<file path="config.mk">
export PLATFORM = asap7
export DESIGN_NAME = mem_access_ctrl
export DESIGN_NICKNAME = d
export VERILOG_FILES = /design/src/rtl/mem_pkg.sv /design/src/rtl/mem_lane_align.sv /design/src/rtl/mem_access_ctrl.sv
export SDC_FILE = /design/constraint.sdc
export NUM_CORES = 1
export LEC_CHECK = 0
export BUFFER_PORTS_ARGS = -buffer_cell BUFx2_ASAP7_75t_R
export CAP_MARGIN = 20
export CORE_MARGIN = 1.2
export CORE_UTILIZATION = 50
export CORNER = TC
export CTS_CLUSTER_SIZE = 8
export DETAILED_ROUTE_END_ITERATION = 16
export GPL_TIMING_DRIVEN = 0
export PLACE_DENSITY = 0.78
export SYNTH_ARGS = -nofsm -noshare
export SYNTH_HDL_FRONTEND = slang
export SYNTH_SLANG_ARGS = --single-unit
</file>
<file path="constraint.sdc">
# times in ps, capacitances in fF
create_clock -name clk -period 250 [get_ports clk]
set_input_delay 50 -clock clk [delete_from_list [all_inputs] [get_ports clk]]
set_output_delay 50 -clock clk [all_outputs]
set_load 0.5 [all_outputs]
</file>
<file path="src/rtl/mem_pkg.sv">
// mem_pkg: shared types for the memory access controller.
//   size_e      - request access size encodings (byte, half, word, illegal)
//   state_e     - controller FSM states
//   bad_access  - helper that flags illegal sizes and misaligned addresses
package mem_pkg;

  typedef enum logic [1:0] {
    SZ_BYTE = 2'b00,
    SZ_HALF = 2'b01,
    SZ_WORD = 2'b10,
    SZ_ILL  = 2'b11
  } size_e;

  typedef enum logic [2:0] {
    IDLE  = 3'd0,
    RD    = 3'd1,
    RWAIT = 3'd2,
    MERGE = 3'd3,
    WR    = 3'd4,
    RESP  = 3'd5
  } state_e;

  // 1 when the size is illegal or the address is not naturally aligned.
  function automatic logic bad_access(input size_e size, input logic [1:0] lsb);
    logic bad;
    case (size)
      SZ_BYTE: bad = 1'b0;
      SZ_HALF: bad = lsb[0];
      SZ_WORD: bad = |lsb;
      default: bad = 1'b1;
    endcase
    return bad;
  endfunction

endpackage

</file>
<file path="src/rtl/mem_lane_align.sv">
// mem_lane_align: combinational byte-lane handling for sub-word accesses.
// Ports:
//   size     in  2   access size (size_e)
//   sign_ext in  1   sign-extend extracted byte/half
//   lane     in  2   byte address within the word (addr[1:0])
//   ld_word  in  32  word read from memory, source for load extraction
//   st_word  in  32  captured word to be partially overwritten
//   st_data  in  16  right-aligned store data (only low byte/half is used)
//   ld_data  out 32  extracted, extended load result
//   merged   out 32  st_word with the addressed byte/half replaced
module mem_lane_align
  import mem_pkg::*;
(
  input  logic [1:0]  size,
  input  logic        sign_ext,
  input  logic [1:0]  lane,
  input  logic [31:0] ld_word,
  input  logic [31:0] st_word,
  input  logic [15:0] st_data,
  output logic [31:0] ld_data,
  output logic [31:0] merged
);

  logic [7:0]  ld_byte;
  logic [15:0] ld_half;
  logic [31:0] st_repl;
  logic [3:0]  byte_en;

  // Byte/half selection by lane.
  always_comb begin
    ld_byte = ld_word[8*lane +: 8];
    ld_half = lane[1] ? ld_word[31:16] : ld_word[15:0];
  end

  always_comb begin
    ld_data = 32'h0;
    case (size_e'(size))
      SZ_BYTE: ld_data = {{24{sign_ext & ld_byte[7]}}, ld_byte};
      SZ_HALF: ld_data = {{16{sign_ext & ld_half[15]}}, ld_half};
      SZ_WORD: ld_data = ld_word;
      default: ld_data = 32'h0;
    endcase
  end

  // Store data is replicated into every lane; byte enables then pick which
  // lanes of the captured word get replaced.
  always_comb begin
    st_repl = 32'h0;
    byte_en = 4'b0000;
    case (size_e'(size))
      SZ_BYTE: begin
        st_repl = {4{st_data[7:0]}};
        byte_en = 4'b0001 << lane;
      end
      SZ_HALF: begin
        st_repl = {2{st_data}};
        byte_en = lane[1] ? 4'b1100 : 4'b0011;
      end
      SZ_WORD: begin
        st_repl = {2{st_data}};
        byte_en = 4'b0000;
      end
      default: begin
        st_repl = 32'h0;
        byte_en = 4'b0000;
      end
    endcase
  end

  genvar gi;
  generate
    for (gi = 0; gi < 4; gi++) begin : g_lane
      assign merged[8*gi +: 8] = byte_en[gi] ? st_repl[8*gi +: 8] : st_word[8*gi +: 8];
    end
  endgenerate

endmodule

</file>
<file path="src/rtl/mem_access_ctrl.sv">
// mem_access_ctrl: byte/half/word load-store controller in front of a
// word-wide data memory with fixed read latency. Sub-word stores are done
// as read-modify-write.
// Parameters:
//   MEM_LATENCY  cycles from the read strobe to valid mem_rdata (1..7)
//   ADDR_W       request byte-address width
// Ports:
//   clk, rst_n                      clock, async active-low reset
//   req_valid/req_ready             request handshake
//   req_write, req_size, req_signed request attributes
//   req_addr, req_wdata             byte address, right-aligned store data
//   mem_addr, mem_wdata             word index, full write word
//   mem_enable, mem_readwrite       access strobe, 1 = write
//   mem_rdata                       read word
//   rsp_valid/rsp_ready             response handshake
//   rsp_rdata, rsp_err              load result, misaligned/illegal flag
module mem_access_ctrl
  import mem_pkg::*;
#(
  parameter int MEM_LATENCY = 1,
  parameter int ADDR_W      = 32
) (
  input  logic              clk,
  input  logic              rst_n,
  input  logic              req_valid,
  output logic              req_ready,
  input  logic              req_write,
  input  logic [1:0]        req_size,
  input  logic              req_signed,
  input  logic [ADDR_W-1:0] req_addr,
  input  logic [31:0]       req_wdata,
  output logic [31:0]       mem_addr,
  output logic [31:0]       mem_wdata,
  output logic              mem_enable,
  output logic              mem_readwrite,
  input  logic [31:0]       mem_rdata,
  output logic              rsp_valid,
  input  logic              rsp_ready,
  output logic [31:0]       rsp_rdata,
  output logic              rsp_err
);

  // RWAIT lasts MEM_LATENCY cycles: counter loads LATENCY-1 and exits at 0.
  localparam logic [2:0] WAIT_INIT = 3'(MEM_LATENCY - 1);

  state_e      state_reg, state_next;
  logic [2:0]  wait_cnt_reg;
  logic        write_reg;
  logic [1:0]  size_reg;
  logic        signed_reg;
  logic [1:0]  lane_reg;
  logic [15:0] wdata_lo_reg;
  logic [31:0] rword_reg;
  logic [31:0] mem_addr_reg;
  logic [31:0] mem_wdata_reg;
  logic [31:0] rsp_rdata_reg;
  logic        rsp_err_reg;

  logic        req_bad;
  logic        accept;
  logic        req_is_word;
  logic [31:0] word_idx;
  logic [31:0] ld_data;
  logic [31:0] merged;

  logic [ADDR_W-1:0] addr_shift;
  assign addr_shift = req_addr >> 2;

  generate
    if (ADDR_W >= 32) begin : g_idx_wide
      assign word_idx = addr_shift[31:0];
    end else begin : g_idx_narrow
      assign word_idx = {{(32-ADDR_W){1'b0}}, addr_shift};
    end
  endgenerate

  assign req_bad     = bad_access(size_e'(req_size), req_addr[1:0]);
  assign req_is_word = (size_e'(req_size) == SZ_WORD);
  assign accept      = req_valid && req_ready;

  mem_lane_align u_align (
    .size     (size_reg),
    .sign_ext (signed_reg),
    .lane     (lane_reg),
    .ld_word  (mem_rdata),
    .st_word  (rword_reg),
    .st_data  (wdata_lo_reg),
    .ld_data  (ld_data),
    .merged   (merged)
  );

  // Next state and strobes
  always_comb begin
    state_next    = state_reg;
    req_ready     = 1'b0;
    mem_enable    = 1'b0;
    mem_readwrite = 1'b0;
    rsp_valid     = 1'b0;
    case (state_reg)
      IDLE: begin
        req_ready = 1'b1;
        if (req_valid) begin
          if (req_bad)                      state_next = RESP;
          else if (req_write && req_is_word) state_next = WR;
          else                              state_next = RD;
        end
      end
      RD: begin
        mem_enable = 1'b1;
        state_next = RWAIT;
      end
      RWAIT: begin
        if (wait_cnt_reg == 3'd0) state_next = write_reg ? MERGE : RESP;
      end
      MERGE: state_next = WR;
      WR: begin
        mem_enable    = 1'b1;
        mem_readwrite = 1'b1;
        state_next    = RESP;
      end
      RESP: begin
        rsp_valid = 1'b1;
        if (rsp_ready) state_next = IDLE;
      end
      default: state_next = IDLE;
    endcase
  end

  // State and datapath registers
  always_ff @(posedge clk or negedge rst_n) begin
    if (!rst_n) begin
      state_reg     <= IDLE;
      wait_cnt_reg  <= 3'd0;
      write_reg     <= 1'b0;
      size_reg      <= 2'b00;
      signed_reg    <= 1'b0;
      lane_reg      <= 2'b00;
      wdata_lo_reg  <= 16'h0;
      rword_reg     <= 32'h0;
      mem_addr_reg  <= 32'h0;
      mem_wdata_reg <= 32'h0;
      rsp_rdata_reg <= 32'h0;
      rsp_err_reg   <= 1'b0;
    end else begin
      state_reg <= state_next;
      case (state_reg)
        IDLE: begin
          if (accept) begin
            write_reg     <= req_write;
            size_reg      <= req_size;
            signed_reg    <= req_signed;
            lane_reg      <= req_addr[1:0];
            wdata_lo_reg  <= req_wdata[15:0];
            mem_addr_reg  <= word_idx;
            rsp_err_reg   <= req_bad;
            rsp_rdata_reg <= 32'h0;
            // Word stores need no read; the write word is known now.
            if (req_write && req_is_word && !req_bad) mem_wdata_reg <= req_wdata;
          end
        end
        RD: wait_cnt_reg <= WAIT_INIT;
        RWAIT: begin
          if (wait_cnt_reg == 3'd0) begin
            if (write_reg) rword_reg     <= mem_rdata;
            else           rsp_rdata_reg <= ld_data;
          end else begin
            wait_cnt_reg <= wait_cnt_reg - 3'd1;
          end
        end
        MERGE: mem_wdata_reg <= merged;
        RESP: begin
          if (rsp_ready) begin
            rsp_err_reg   <= 1'b0;
            rsp_rdata_reg <= 32'h0;
          end
        end
        default: ;
      endcase
    end
  end

  assign mem_addr  = mem_addr_reg;
  assign mem_wdata = mem_wdata_reg;
  assign rsp_rdata = rsp_rdata_reg;
  assign rsp_err   = rsp_err_reg;

endmodule
</file>
# After elaboration in Yosys (flattened, before gate mapping)
# Cells that the tools add are included.
# totals
word_cells	89
ff_bits	155
memories	0
mem_bits_ro	0
mem_bits_rw	0
input_bits	104
latch_bits	0
# classes
n_shift	2
muxes	34
n_div	0
n_addsub	1
n_reduce_logical	22
mul	0
order_cmp	0
eq_ne	16
bitwise_logic	2
# op_table
op	count
32-bit 2-to-1 mux	6
32-bit case mux with 3 select lines	2
32-bit case mux with 2 select lines	2
8-bit 2-to-1 mux	4
32-bit by 6-bit variable part select with 8-bit output	1
3-bit 2-to-1 mux	7
3-bit case mux with 6 select lines	1
16-bit 2-to-1 mux	1
2-bit inequality test (second input constant)	7
3-bit AND reduction	4
4-bit case mux with 2 select lines	1
3-bit by 2-bit == test with 1-bit output (second input constant)	2
3-bit == test (second input constant)	2
3-bit logical NOT	2
1-bit 2-to-1 mux	6
3-bit case mux with 2 select lines	1
2-bit nonzero test	3
2-bit OR reduction	3
5-bit AND reduction	1
2-bit by 1-bit == test with 1-bit output (second input constant)	2
2-bit == test (second input constant)	2
2-bit logical NOT	2
4-bit 2-to-1 mux	1
2-bit AND reduction	2
9 further kinds	12

# Logic depth before layout (Yosys ltp)
# Gate-level depths: netlist of run 1.
# depth
depth_word	7
depth_mapped	8
depth_no_buf	5

# By module
# A second synthesis of run 1 with hierarchy kept.
# unflattened
hier_cells	1005
hier_area_um2	132.124
# modules_own_cells
mod	instances	cells_each	seq_area_each_um2	area_per_inst_um2
mem_access_ctrl	1	872	58.757	117.646
mem_lane_align	1	133	0.000	14.478

# Worst setup path before layout of run 1
# No wires, ideal clock.
# synth_path
path_kind	flip-flop to flip-flop
start	reg state_reg[0]
end	reg rsp_rdata_reg[0], in the netlist rsp_rdata[0]
n_path_buf	2
t_required_ps	231.0
arrival_ps	259.2
period_less_slack_ps	278.1
path_stages_with_launch	8
path_slack_ps	-28.1
path_cell_list	DFFASRHQNx1 > BUFx12f > OR3x1 > OA21x2 > OA21x2 > NAND2x2 > BUFx6f > AO22x2
# synth_via
elab_chain_cells	5
elab_cells_between_ends	12
# synth_rtl
element	line	source
from (decl)	mem_access_ctrl.sv:46	state_e state_reg, state_next;
from (signal assigned)	mem_access_ctrl.sv:145	state_reg <= state_next;
3-bit logical NOT	mem_access_ctrl.sv:99, mem_access_ctrl.sv:146	
1-bit 2-to-1 mux	mem_access_ctrl.sv:99	case (state_reg)
1-bit logical AND	mem_access_ctrl.sv:79	assign accept = req_valid && req_ready;
2-bit inequality test (no source line)	--	
5-bit AND reduction (no source line)	--	
to (signal assigned)	mem_access_ctrl.sv:165	else rsp_rdata_reg <= ld_data;
to (decl)	mem_access_ctrl.sv:56	logic [31:0] rsp_rdata_reg;
# Several ways; a longest one is shown, not always the timed one.
# A chain may end at the register's enable or synchronous reset.

# Worst setup path in the final report of run 1
# layout_path
start	reg state_reg[0]
end	out mem_enable
# layout_via
elab_chain_cells	3
elab_cells_between_ends	4
# layout_rtl
element	line	source
3-bit by 1-bit == test with 1-bit output / 3-bit == test (equally long branches)	mem_access_ctrl.sv:99	
2-bit OR reduction (no source line) (*)	--	
1-bit 2-to-1 mux (*)	mem_access_ctrl.sv:99	
to (decl)	mem_access_ctrl.sv:34	output logic mem_enable,
# Every way passes the cells marked *; elsewhere a longest branch is shown, timed or not.

==> flow_metrics.env, run 1 <==
export IMPL_syn_area_um2=124.0
export IMPL_cts_tree="built"
export IMPL_cts_htree_levels=4
export IMPL_grt_pass1_vias=9641
export IMPL_start_util_pct=51.46
export IMPL_remaining_drc_errors=0
export IMPL_yosysTopAreaCell="DFFASRHQNx1"
export IMPL_nNetsFinal=1477
export IMPL_drt_iter0_drc=278
export IMPL_finalHoldViolCount=0
export IMPL_port_buffers=202
export IMPL_setup_violations=152
export IMPL_synth_seq_cells=155
export IMPL_end_kind="primary output"
export IMPL_die_area_um2=329.4
export IMPL_required_ps=200
export IMPL_worst_setup_path_type="reg2out"
export IMPL_status="complete, but fails checks"
export IMPL_violations="setup timing"
export IMPL_syn_to_final_growth_pct=40.48
export IMPL_cp_start_kind="flop"
export IMPL_cts_sinks=155
export IMPL_max_freq_ghz=3.204
export IMPL_avgSynthCellArea_um2=0.1442
export IMPL_grt_util_all_layers_pct=12.03
export IMPL_worstMarginPinSlew_ps=150.8
export IMPL_yosys_top_cells_area="DFFASRHQNx1, NAND2x1, AO21x1, AOI21x1, OA21x2"
export IMPL_wl_per_cell_um=2.199
export IMPL_insertion_delay_ps=86
export IMPL_fp_dieW_um=18.15
export IMPL_slew_headroom_pct=52.88
export IMPL_setup_ws_ps=-62.08
export IMPL_grt_start_max_net_pins=49
export IMPL_final_core_util_pct=72.30
export IMPL_fin_crit_sh_pct=124.8
export IMPL_drt_total_wl_um=3299
export IMPL_final_layout_size_suffix_gt1_share_pct=48.34
export IMPL_crit_fanout=6
export IMPL_grt_ovfl_total=0
export IMPL_grt_pass1_wl_um=5038
export IMPL_setup_tns_ps=-4245
export IMPL_dr_pass1_iters=4
export IMPL_async_reset_ff_share_pct=100.0
export IMPL_place_gp_congestion=0.6193
export IMPL_ys_warn_count=1
export IMPL_io_pins=205
export IMPL_clk_path_buf_depth=2
export IMPL_clk_pin_slew_ps=17
export IMPL_synth_top_area_share_pct=47.37
export IMPL_root_buffer="BUFx4"
export IMPL_cts_buffers=17
export IMPL_seq_area_frac_synth_pct=47.37
export IMPL_p_leak_nw=143.0
export IMPL_maxCapViolCount=0
export IMPL_ir_drop_v=0.009033
export IMPL_min_path_cells=4
export IMPL_via_per_inst=6.894
export IMPL_synthFlopType="DFFASRHQNx1"
export IMPL_r2r_cells=8
export IMPL_detail_route_antenna_nets=0
export IMPL_core_um2=241.0
export IMPL_fin_skew_ps=5.857
export IMPL_num_antenna_cells=0
export IMPL_hold_path_class="in2reg"
export IMPL_ys_types=41
export IMPL_powerDensity_mw_per_mm2=26090
export IMPL_vias=10340
export IMPL_cp_arrival_ps=262
export IMPL_synth_cells=860
export IMPL_die_h_um=18.15
export IMPL_rsz0062_at_grt="yes"
export IMPL_slew_viol_final=0
export IMPL_rows=57
export IMPL_fin_crit_ps=312.1
export IMPL_dp_hpwl_um=2412
metal layers:
| layer | wire length (um) | up-vias | GRT usage [%] |
|---|---|---|---|
| M2 | 1095 | 5645 | 26.81 |
| M5 | 125 | 0 | 2.825 |
| M4 | 453 | 130 | 4.894 |
| M3 | 1625 | 811 | 24.53 |
| M7 | 0 | - | 0 |
| M6 | 0 | 0 | 0 |
| M1 | - | 3755 | - |
power by group:
| part | internal, mW | switching, mW |
|---|---|---|
| clock | 0.341 | 0.308 |
| sequential | 1.21 | 0.269 |
| combinational | 1.30 | 1.11 |
synth_stat cells, drive strengths merged (2+ instances only):
cell type,number
AO222,7
OR2,11
DFFASRHQN,155
AO22,17
AOI21,56
NAND2,88
OAI21,26
OA211,20
OR3,20
AO211,2
BUF,60
AO21,96
OAI22,3
NOR2,21
AND2,40
OA21,51
INV,110
NAND3,4
AND3,49
OR4,5
AO221,9
critical path: stages (launching register included):
cell	delay [ps]
DFFASRHQNx1	62
BUFx3	27
BUFx12f	20
XOR2x2	32
AND2x2	19
BUFx3	16
through the flow:
| stage | area (um2) | hold WS, ps | power (mW) | std cells | worst slack (ps) |
|---|---|---|---|---|---|
| after detailed placement | 152.8 | 57.60 | 3.605 | 1334 | -48.61 |
| after floorplan | 133.5 | 28.84 | 3.085 | 1015 | -26.17 |
| after global routing | 174.2 | 0.1852 | 4.694 | 1500 | -71.04 |
| final | 174.2 | 3.122 | 4.546 | 1500 | -62.08 |
| after global placement | 151.6 | 56.70 | 3.582 | 1331 | -82.51 |
| after CTS | 171.8 | 1.298 | 4.482 | 1488 | -61.53 |
path summary, 6_finish.rpt:
kind / start / end / slack, ps
worst min register to register: rsp_err$_DFFE_PN0P_ / rsp_err$_DFFE_PN0P_ / 57
worst min-delay path: req_wdata[22] / mem_wdata[22]$_DFFE_PN0P_ / 3
worst max-delay path: state_reg[0]$_DFFE_PN0P_ / mem_enable / -62
max in group asynchronous: rst_n / rword_reg[1]$_DFFE_PN0P_ / 172
min in group asynchronous: rst_n / mem_addr[12]$_DFFE_PN0P_ / 3
worst max register to register: state_reg[0]$_DFFE_PN0P_ / rsp_rdata[1]$_DFFE_PN0P_ / -53
cells in the final DEF (no fill, tap or decap), types with 21 or more instances in the layout:
| cell type | netlist | final |
|---|---|---|
| OAI21x1 | 26 | 26 |
| AND2x2 | 38 | 37 |
| BUFx3 | 8 | 26 |
| AO21x1 | 82 | 82 |
| AOI21x1 | 56 | 56 |
| NAND2x1 | 87 | 23 |
| BUFx2 | 34 | 317 |
| TIEHIx1 | 1 | 155 |
| OA21x2 | 51 | 51 |
| DFFASRHQNx1 | 155 | 155 |
| INVx1 | 106 | 103 |
| BUFx6f | 8 | 24 |
| NAND2x2 | 1 | 65 |
| BUFx12f | 4 | 21 |
| AND3x1 | 49 | 48 |
kinds of logic after synthesis:
family	Yosys count	share of synthesized area (%)
AO/OA/AOI/OAI	291	26.03
XOR/XNOR	2	0.2586
buffers and inverters	170	8.875
flip-flops	155	47.37
other	2	0.07053
AND/OR/NAND/NOR	240	17.40
layout make-up:
| type | instances | area (um2) |
|---|---|---|
| inverters | 110 | 5.045 |
| clock inverters | 11 | 1.458 |
| tie cells | 157 | 6.867 |
| plain buffers | 60 | 8.427 |
| repair buffers | 339 | 28.17 |
| well taps | 114 | 3.324 |
| flip-flops and latches | 155 | 58.76 |
| fillers | 1147 | 66.76 |
| clock buffers | 21 | 3.893 |
| multi-input cells | 533 | 58.31 |
timing repair:
item                       CTS  global route
gates resized for setup    103            27
setup buffers               18             8
pin swaps                   39             4
hold endpoints to repair   138             2
setup endpoints to repair  145           152
hold buffers                95             2
cloned                       9             2
Power figures use the tool's default switching activity.
==> inputs of run 2 (changes only) <==
--- a/config.mk
+++ b/config.mk
@@ -10,6 +10,7 @@
 export CORE_MARGIN = 1.2
 export CORE_UTILIZATION = 50
 export CORNER = TC
+export CTS_BUF_LIST = BUFx8_ASAP7_75t_R
 export CTS_CLUSTER_SIZE = 8
 export DETAILED_ROUTE_END_ITERATION = 16
 export GPL_TIMING_DRIVEN = 0
==> run 2 against run 1 <==
Effect of this change: the run still ends with setup timing unresolved; clock skew is 0.89 ps lower; sequential share of layout area is 2.0 points higher; sequential power hardly changed; critical path depth is 3 higher; combinational power is 2% lower; global-route usage is 0.47 points lower; utilization is 4.1 points lower; fmax is 5.0% higher; setup slack better by 15 ps; flip-flop and latch count stayed put; critical path type is now reg2reg; largest power group unchanged.
==> flow_metrics.env, run 2 (same netlist as run 1, synthesis figures left out) <==
export IMPL_status="complete, but fails checks"
export IMPL_violations="setup timing"
export IMPL_path_buf_inv=3
export IMPL_remaining_drc_errors=0
export IMPL_top_usage_layer="M2"
export IMPL_maxCapViolCount=0
export IMPL_m4_usage_pct=5.396
export IMPL_setup_violations=154
export IMPL_die_area_um2=329.4
export IMPL_rsz0062_at_grt="yes"
export IMPL_syn_to_final_growth_pct=32.61
export IMPL_finalHoldViolCount=0
export IMPL_path_cells="BUFx3, BUFx12f, OR3x1, OA21x2, OA21x2, NAND2x2, BUFx6f, AO21x2"
export IMPL_mostFrequentLayoutCells="BUFx2, DFFASRHQNx1, TIEHIx1"
export IMPL_dr_pass1_iters=4
export IMPL_worst_path_stages=8
export IMPL_slew_headroom_pct=69.85
export IMPL_use_m3_pct=22.23
export IMPL_cp_arrival_ps=345
export IMPL_insertion_delay_ps=65
export IMPL_core_um2=241.0
export IMPL_clk_pin_slew_ps=19
export IMPL_cp_top_family="buffers and inverters"
export IMPL_cts_tree="built"
export IMPL_fin_skew_ps=4.968
export IMPL_rows=57
export IMPL_grt_start_max_net_pins=49
export IMPL_ir_drop_v=0.008713
export IMPL_grt_pass1_vias=9061
export IMPL_cts_sinks=155
export IMPL_cts_htree_levels=4
export IMPL_via_per_inst=6.991
export IMPL_cpMostUsedCell="OA21x2"
export IMPL_crit_fanout=10
export IMPL_grt_use_m2_pct=26.01
export IMPL_clk_path_buf_depth=2
export IMPL_wl_per_cell_um=2.243
export IMPL_fin_crit_sh_pct=118.9
export IMPL_worst_setup_path_type="reg2reg"
export IMPL_max_freq_ghz=3.364
export IMPL_root_buffer="BUFx8"
export IMPL_place_inst=1334
export IMPL_grt_ovfl_total=0
export IMPL_r2r_cells=8
export IMPL_required_ps=297
export IMPL_fp_dieW_um=18.15
export IMPL_num_antenna_cells=0
export IMPL_slew_viol_final=0
export IMPL_setup_ws_ps=-47.23
export IMPL_timing_hold_ws_ps=5.046
export IMPL_cp_start_kind="flop"
export IMPL_nNetsFinal=1383
export IMPL_totalPowerFinal_mw=4.384
export IMPL_die_h_um=18.15
export IMPL_drt_iter0_drc=217
export IMPL_start_util_pct=51.46
export IMPL_dp_hpwl_um=2412
export IMPL_worstMarginPinSlew_ps=96.50
export IMPL_fin_crit_ps=297.2
export IMPL_end_kind="flop"
export IMPL_powerDensity_mw_per_mm2=26650
export IMPL_cp_slowest_cell="DFFASRHQNx1"
export IMPL_drt_total_wl_um=3153
export IMPL_place_area_um2=152.8
export IMPL_vias=9829
export IMPL_io_pins=205
export IMPL_final_common_cell="BUFx2"
export IMPL_port_buffers=202
export IMPL_cts_buffers=17
export IMPL_final_cells=1406
export IMPL_final_cell_area_um2=164.5
export IMPL_p_leak_nw=131.4
export IMPL_final_layout_size_suffix_gt1_share_pct=41.95
export IMPL_detail_route_antenna_nets=0
export IMPL_hold_path_class="in2reg"
export IMPL_slowest_delay_ps=63
export IMPL_min_path_cells=3
export IMPL_grt_pass1_wl_um=4807
export IMPL_grt_util_all_layers_pct=11.57
export IMPL_place_gp_congestion=0.6193
-- run 2: cell count changes in the layout (fill, tap and decap cells not counted), sizes merged --
cell	delta
INV	+4
BUF	-98
-- run 2: path summary, 6_finish.rpt --
check                                         start                   endpoint  slack (ps)
setup / recovery           state_reg[0]$_DFFE_PN0P_  rsp_rdata[23]$_DFFE_PN0P_         -47
hold / removal                        req_wdata[16]  mem_wdata[16]$_DFFE_PN0P_           5
setup reg to reg           state_reg[0]$_DFFE_PN0P_  rsp_rdata[23]$_DFFE_PN0P_         -47
hold reg to reg                 rsp_err$_DFFE_PN0P_        rsp_err$_DFFE_PN0P_          57
max in group asynchronous                     rst_n  mem_wdata[30]$_DFFE_PN0P_         104
min in group asynchronous                     rst_n   mem_addr[21]$_DFFE_PN0P_          12
-- run 2: worst register-to-register path: stages (launching register included) --
cell         delay (ps)
DFFASRHQNx1          63
BUFx3                27
BUFx12f              21
OR3x1                31
OA21x2               21
OA21x2               29
NAND2x2              29
BUFx6f               35
AO21x2               23
-- run 2: layout make-up --
type | count | area (um2)
fillers | 1274 | 76.53
flip-flops and latches | 155 | 58.76
multi-input cells | 533 | 56.41
repair buffers | 245 | 21.26
plain buffers | 59 | 7.932
tie cells | 157 | 6.867
inverters | 110 | 5.059
well taps | 114 | 3.324
clock buffers | 18 | 3.149
clock inverters | 14 | 1.604
repair inverters | 1 | 0.1166
-- run 2: report_power, final --
group	switching (mW)	internal, mW	leakage [nW]
logic	1.09	1.27	99.5
clock network	0.295	0.270	5.64
registers	0.242	1.21	26.3
-- run 2: stage by stage --
stage                     utilization (%)  worst slack [ps]  setup TNS [ps]
after global placement              62.89            -82.51          -15348
final                               68.25            -47.23           -4419
after global routing                68.25            -54.06           -5439
after floorplan                         -            -26.17           -1589
after CTS                           66.53            -39.89           -3606
after detailed placement            63.39            -48.61           -4476
-- run 2: repair_timing --
action / CTS / global route
endpoints found under the hold margin: 5 / 0
endpoints found under the setup margin: 144 / 156
hold buffers: 1 / 0
gates cloned: 3 / 6
gates resized for setup: 37 / 52
pin swaps: 25 / 25
setup buffers: 17 / 14
-- run 2: metal layers --
metal	wire (um)	up-vias
M4	467	130
M3	1482	785
M2	1052	5344
M5	149	2
M1	-	3566
M6	0	2
M7	0	-
==> inputs of run 3 (changes only) <==
--- a/config.mk
+++ b/config.mk
@@ -5,6 +5,7 @@
 export SDC_FILE = /design/constraint.sdc
 export NUM_CORES = 1
 export LEC_CHECK = 0
+export ABC_AREA = 1
 export BUFFER_PORTS_ARGS = -buffer_cell BUFx2_ASAP7_75t_R
 export CAP_MARGIN = 20
 export CORE_MARGIN = 1.2
@@ -14,7 +15,7 @@
 export CTS_CLUSTER_SIZE = 8
 export DETAILED_ROUTE_END_ITERATION = 16
 export GPL_TIMING_DRIVEN = 0
-export PLACE_DENSITY = 0.78
+export PLACE_DENSITY = 0.77
 export SYNTH_ARGS = -nofsm -noshare
 export SYNTH_HDL_FRONTEND = slang
 export SYNTH_SLANG_ARGS = --single-unit
==> constraint.sdc (replaced) <==
# times in ps, capacitances in fF
create_clock -name clk -period 250 [get_ports clk]
set_input_delay 25 -clock clk [delete_from_list [all_inputs] [get_ports clk]]
set_output_delay 25 -clock clk [all_outputs]
set_load 0.5 [all_outputs]
==> run 3 against run 2 <==
Effect of this change: register-to-register slack gained 14 ps; critical endpoint is now rsp_rdata[24]$_DFFE_PN0P_; largest cell class is now multi-input gates; the flow still finishes with violations (setup timing); sequential share of layout area shrank 4.8 points; via count grew 15%.
==> flow_metrics.env, run 3 <==
export IMPL_cts_tree="built"
export IMPL_detail_route_antenna_nets=0
export IMPL_grt_pass1_wl_um=5507
export IMPL_worst_setup_path_type="reg2reg"
export IMPL_drt_iter0_drc=152
export IMPL_fin_crit_sh_pct=113.2
export IMPL_clk_path_buf_depth=2
export IMPL_ys_warn_count=1
export IMPL_fp_dieW_um=18.92
export IMPL_root_buffer="BUFx8"
export IMPL_place_gp_congestion=0.5662
export IMPL_yosys_top_cells_area="DFFASRHQNx1, OAI21x1, AO21x1, NAND2x1, AOI21x1"
export IMPL_end_kind="flop"
export IMPL_crit_fanout=8
export IMPL_setup_ws_ps=-32.96
export IMPL_cts_buffers=17
export IMPL_port_buffers=201
export IMPL_required_ps=295
export IMPL_multi_input_area_um2=68.86
export IMPL_io_pins=205
export IMPL_maxCapViolCount=0
export IMPL_finalHoldViolCount=0
export IMPL_slew_viol_final=0
export IMPL_drt_total_wl_um=3598
export IMPL_syn_to_final_growth_pct=39.16
export IMPL_final_core_util_pct=71.13
export IMPL_cp_start_kind="flop"
export IMPL_fin_crit_ps=283.0
export IMPL_final_layout_size_suffix_gt1_share_pct=38.92
export IMPL_seq_area_frac_synth_pct=43.08
export IMPL_violations="setup timing"
export IMPL_grt_pass1_vias=10500
export IMPL_slew_headroom_pct=56.13
export IMPL_syn_area_um2=136.4
export IMPL_yosysMostFrequentCell="OAI21x1"
export IMPL_timing_hold_ws_ps=2.145
export IMPL_cts_htree_levels=4
export IMPL_rows=60
export IMPL_start_util_pct=51.11
export IMPL_grt_util_all_layers_pct=11.96
export IMPL_status="complete, but fails checks"
export IMPL_synth_cells=1031
export IMPL_nNetsFinal=1679
export IMPL_ys_types=26
export IMPL_via_per_inst=6.619
export IMPL_yosysTopAreaCell="DFFASRHQNx1"
export IMPL_async_reset_ff_share_pct=100.0
export IMPL_powerDensity_mw_per_mm2=23780
export IMPL_dp_slack_ps=-70.29
export IMPL_rsz0062_at_grt="yes"
export IMPL_place_inst=1510
export IMPL_fillers=1321
export IMPL_remaining_drc_errors=0
export IMPL_setup_violations=105
export IMPL_avgSynthCellArea_um2=0.1323
export IMPL_fin_skew_ps=4.418
export IMPL_dr_pass1_iters=4
export IMPL_clk_pin_slew_ps=18
export IMPL_cts_sinks=155
export IMPL_final_cells=1708
export IMPL_seq_area_um2=58.76
export IMPL_dp_hpwl_um=2688
export IMPL_p_leak_nw=151.9
export IMPL_vias=11310
export IMPL_grt_start_max_net_pins=55
export IMPL_grt_ovfl_total=0
export IMPL_worstMarginPinSlew_ps=140.4
export IMPL_die_h_um=18.92
export IMPL_synth_seq_cells=155
export IMPL_synth_top_area_share_pct=43.08
export IMPL_max_freq_ghz=3.534
export IMPL_num_antenna_cells=0
export IMPL_ir_drop_v=0.01117
export IMPL_insertion_delay_ps=64
export IMPL_wl_per_cell_um=2.107
export IMPL_core_um2=266.8
export IMPL_synthFlopType="DFFASRHQNx1"
export IMPL_mostFrequentLayoutCells="BUFx2, OAI21x1, INVx1"
export IMPL_cp_arrival_ps=328
export IMPL_synthTopCellsByCount="OAI21x1, INVx1, DFFASRHQNx1"
export IMPL_hold_path_class="in2reg"
export IMPL_final_common_cell="BUFx2"
export IMPL_die_area_um2=357.8
run 3: worst max-delay path, stage by stage, from the launching register on:
cell	delay, ps
DFFASRHQNx1	69
NAND2x1	26
BUFx3	24
NOR2x2	12
BUFx6f	21
NAND2x2	12
AND3x4	31
NAND2x2	22
BUFx6f	29
OAI21x1	13
run 3: path summary, 6_finish.rpt:
path	slack [ps]	from	depth (start not counted)	end
max	-33	state_reg[2]$_DFFE_PN0P_	9	rsp_rdata[24]$_DFFE_PN0P_
min	2	mem_rdata[4]	3	rword_reg[4]$_DFFE_PN0P_
max reg2reg	-33	state_reg[2]$_DFFE_PN0P_	9	rsp_rdata[24]$_DFFE_PN0P_
min reg2reg	64	wdata_lo_reg[15]$_DFFE_PN0P_	1	wdata_lo_reg[15]$_DFFE_PN0P_
max in group asynchronous	111	rst_n	7	rsp_rdata[23]$_DFFE_PN0P_
min in group asynchronous	17	rst_n	5	mem_wdata[3]$_DFFE_PN0P_
run 3: per-layer routing:
layer | routed length, um | GRT usage [%] | vias up
M7 | 0 | 0 | -
M5 | 177 | 3.866 | 0
M1 | - | - | 4231
M6 | 0 | 0 | 0
M4 | 338 | 2.720 | 171
M3 | 1884 | 25.76 | 774
M2 | 1197 | 26.00 | 6129
run 3: cell families (layout without fill, tap and decap cells):
logic type	Yosys count	count (layout)	share of synthesized area (%)
AOI/OAI and AO/OA	359	359	28.40
and+or+nand+nor	277	278	18.43
other	2	157	0.06414
buffers and inverters	237	638	9.900
xor gates and xnor gates	1	1	0.1176
DFF	155	155	43.08
run 3: cell type report:
| type | instances | area share [%] |
|---|---|---|
| Inverter | 167 | 3.972 |
| Buffer | 68 | 4.463 |
| Timing Repair Buffer | 371 | 16.29 |
| Tap cell | 120 | 1.844 |
| Multi-Input combinational cell | 638 | 36.28 |
| Clock buffer | 19 | 1.752 |
| Sequential cell | 155 | 30.96 |
| Tie cell | 157 | 3.618 |
| Clock inverter | 13 | 0.8143 |
run 3: report_power, final:
part | switching [mW] | leakage, nW | internal [mW] | total [mW]
combinational | 1.49 | 121 | 1.19 | 2.68
clock | 0.300 | 5.83 | 0.282 | 0.582
sequential | 0.177 | 24.9 | 1.08 | 1.25
run 3: timing repair:
item | in CTS | in global routing
hold endpoints to repair | 127 | 3
pin swaps | 37 | 14
hold buffers | 107 | 3
setup buffers | 34 | 13
endpoints found under the setup margin | 153 | 146
cloned | 13 | 0
gates resized for setup | 135 | 52
run 3: through the flow:
stage	total power [mW]	setup TNS (ps)	instance area, um2
2_1_floorplan	3.018	-2632	144.5
3_3_place_gp	3.474	-12957	162.6
3_5_place_dp	3.502	-5415	163.9
4_1_cts	4.380	-2251	186.0
5_1_grt	4.664	-3597	189.8
6_report	4.513	-2678	189.8
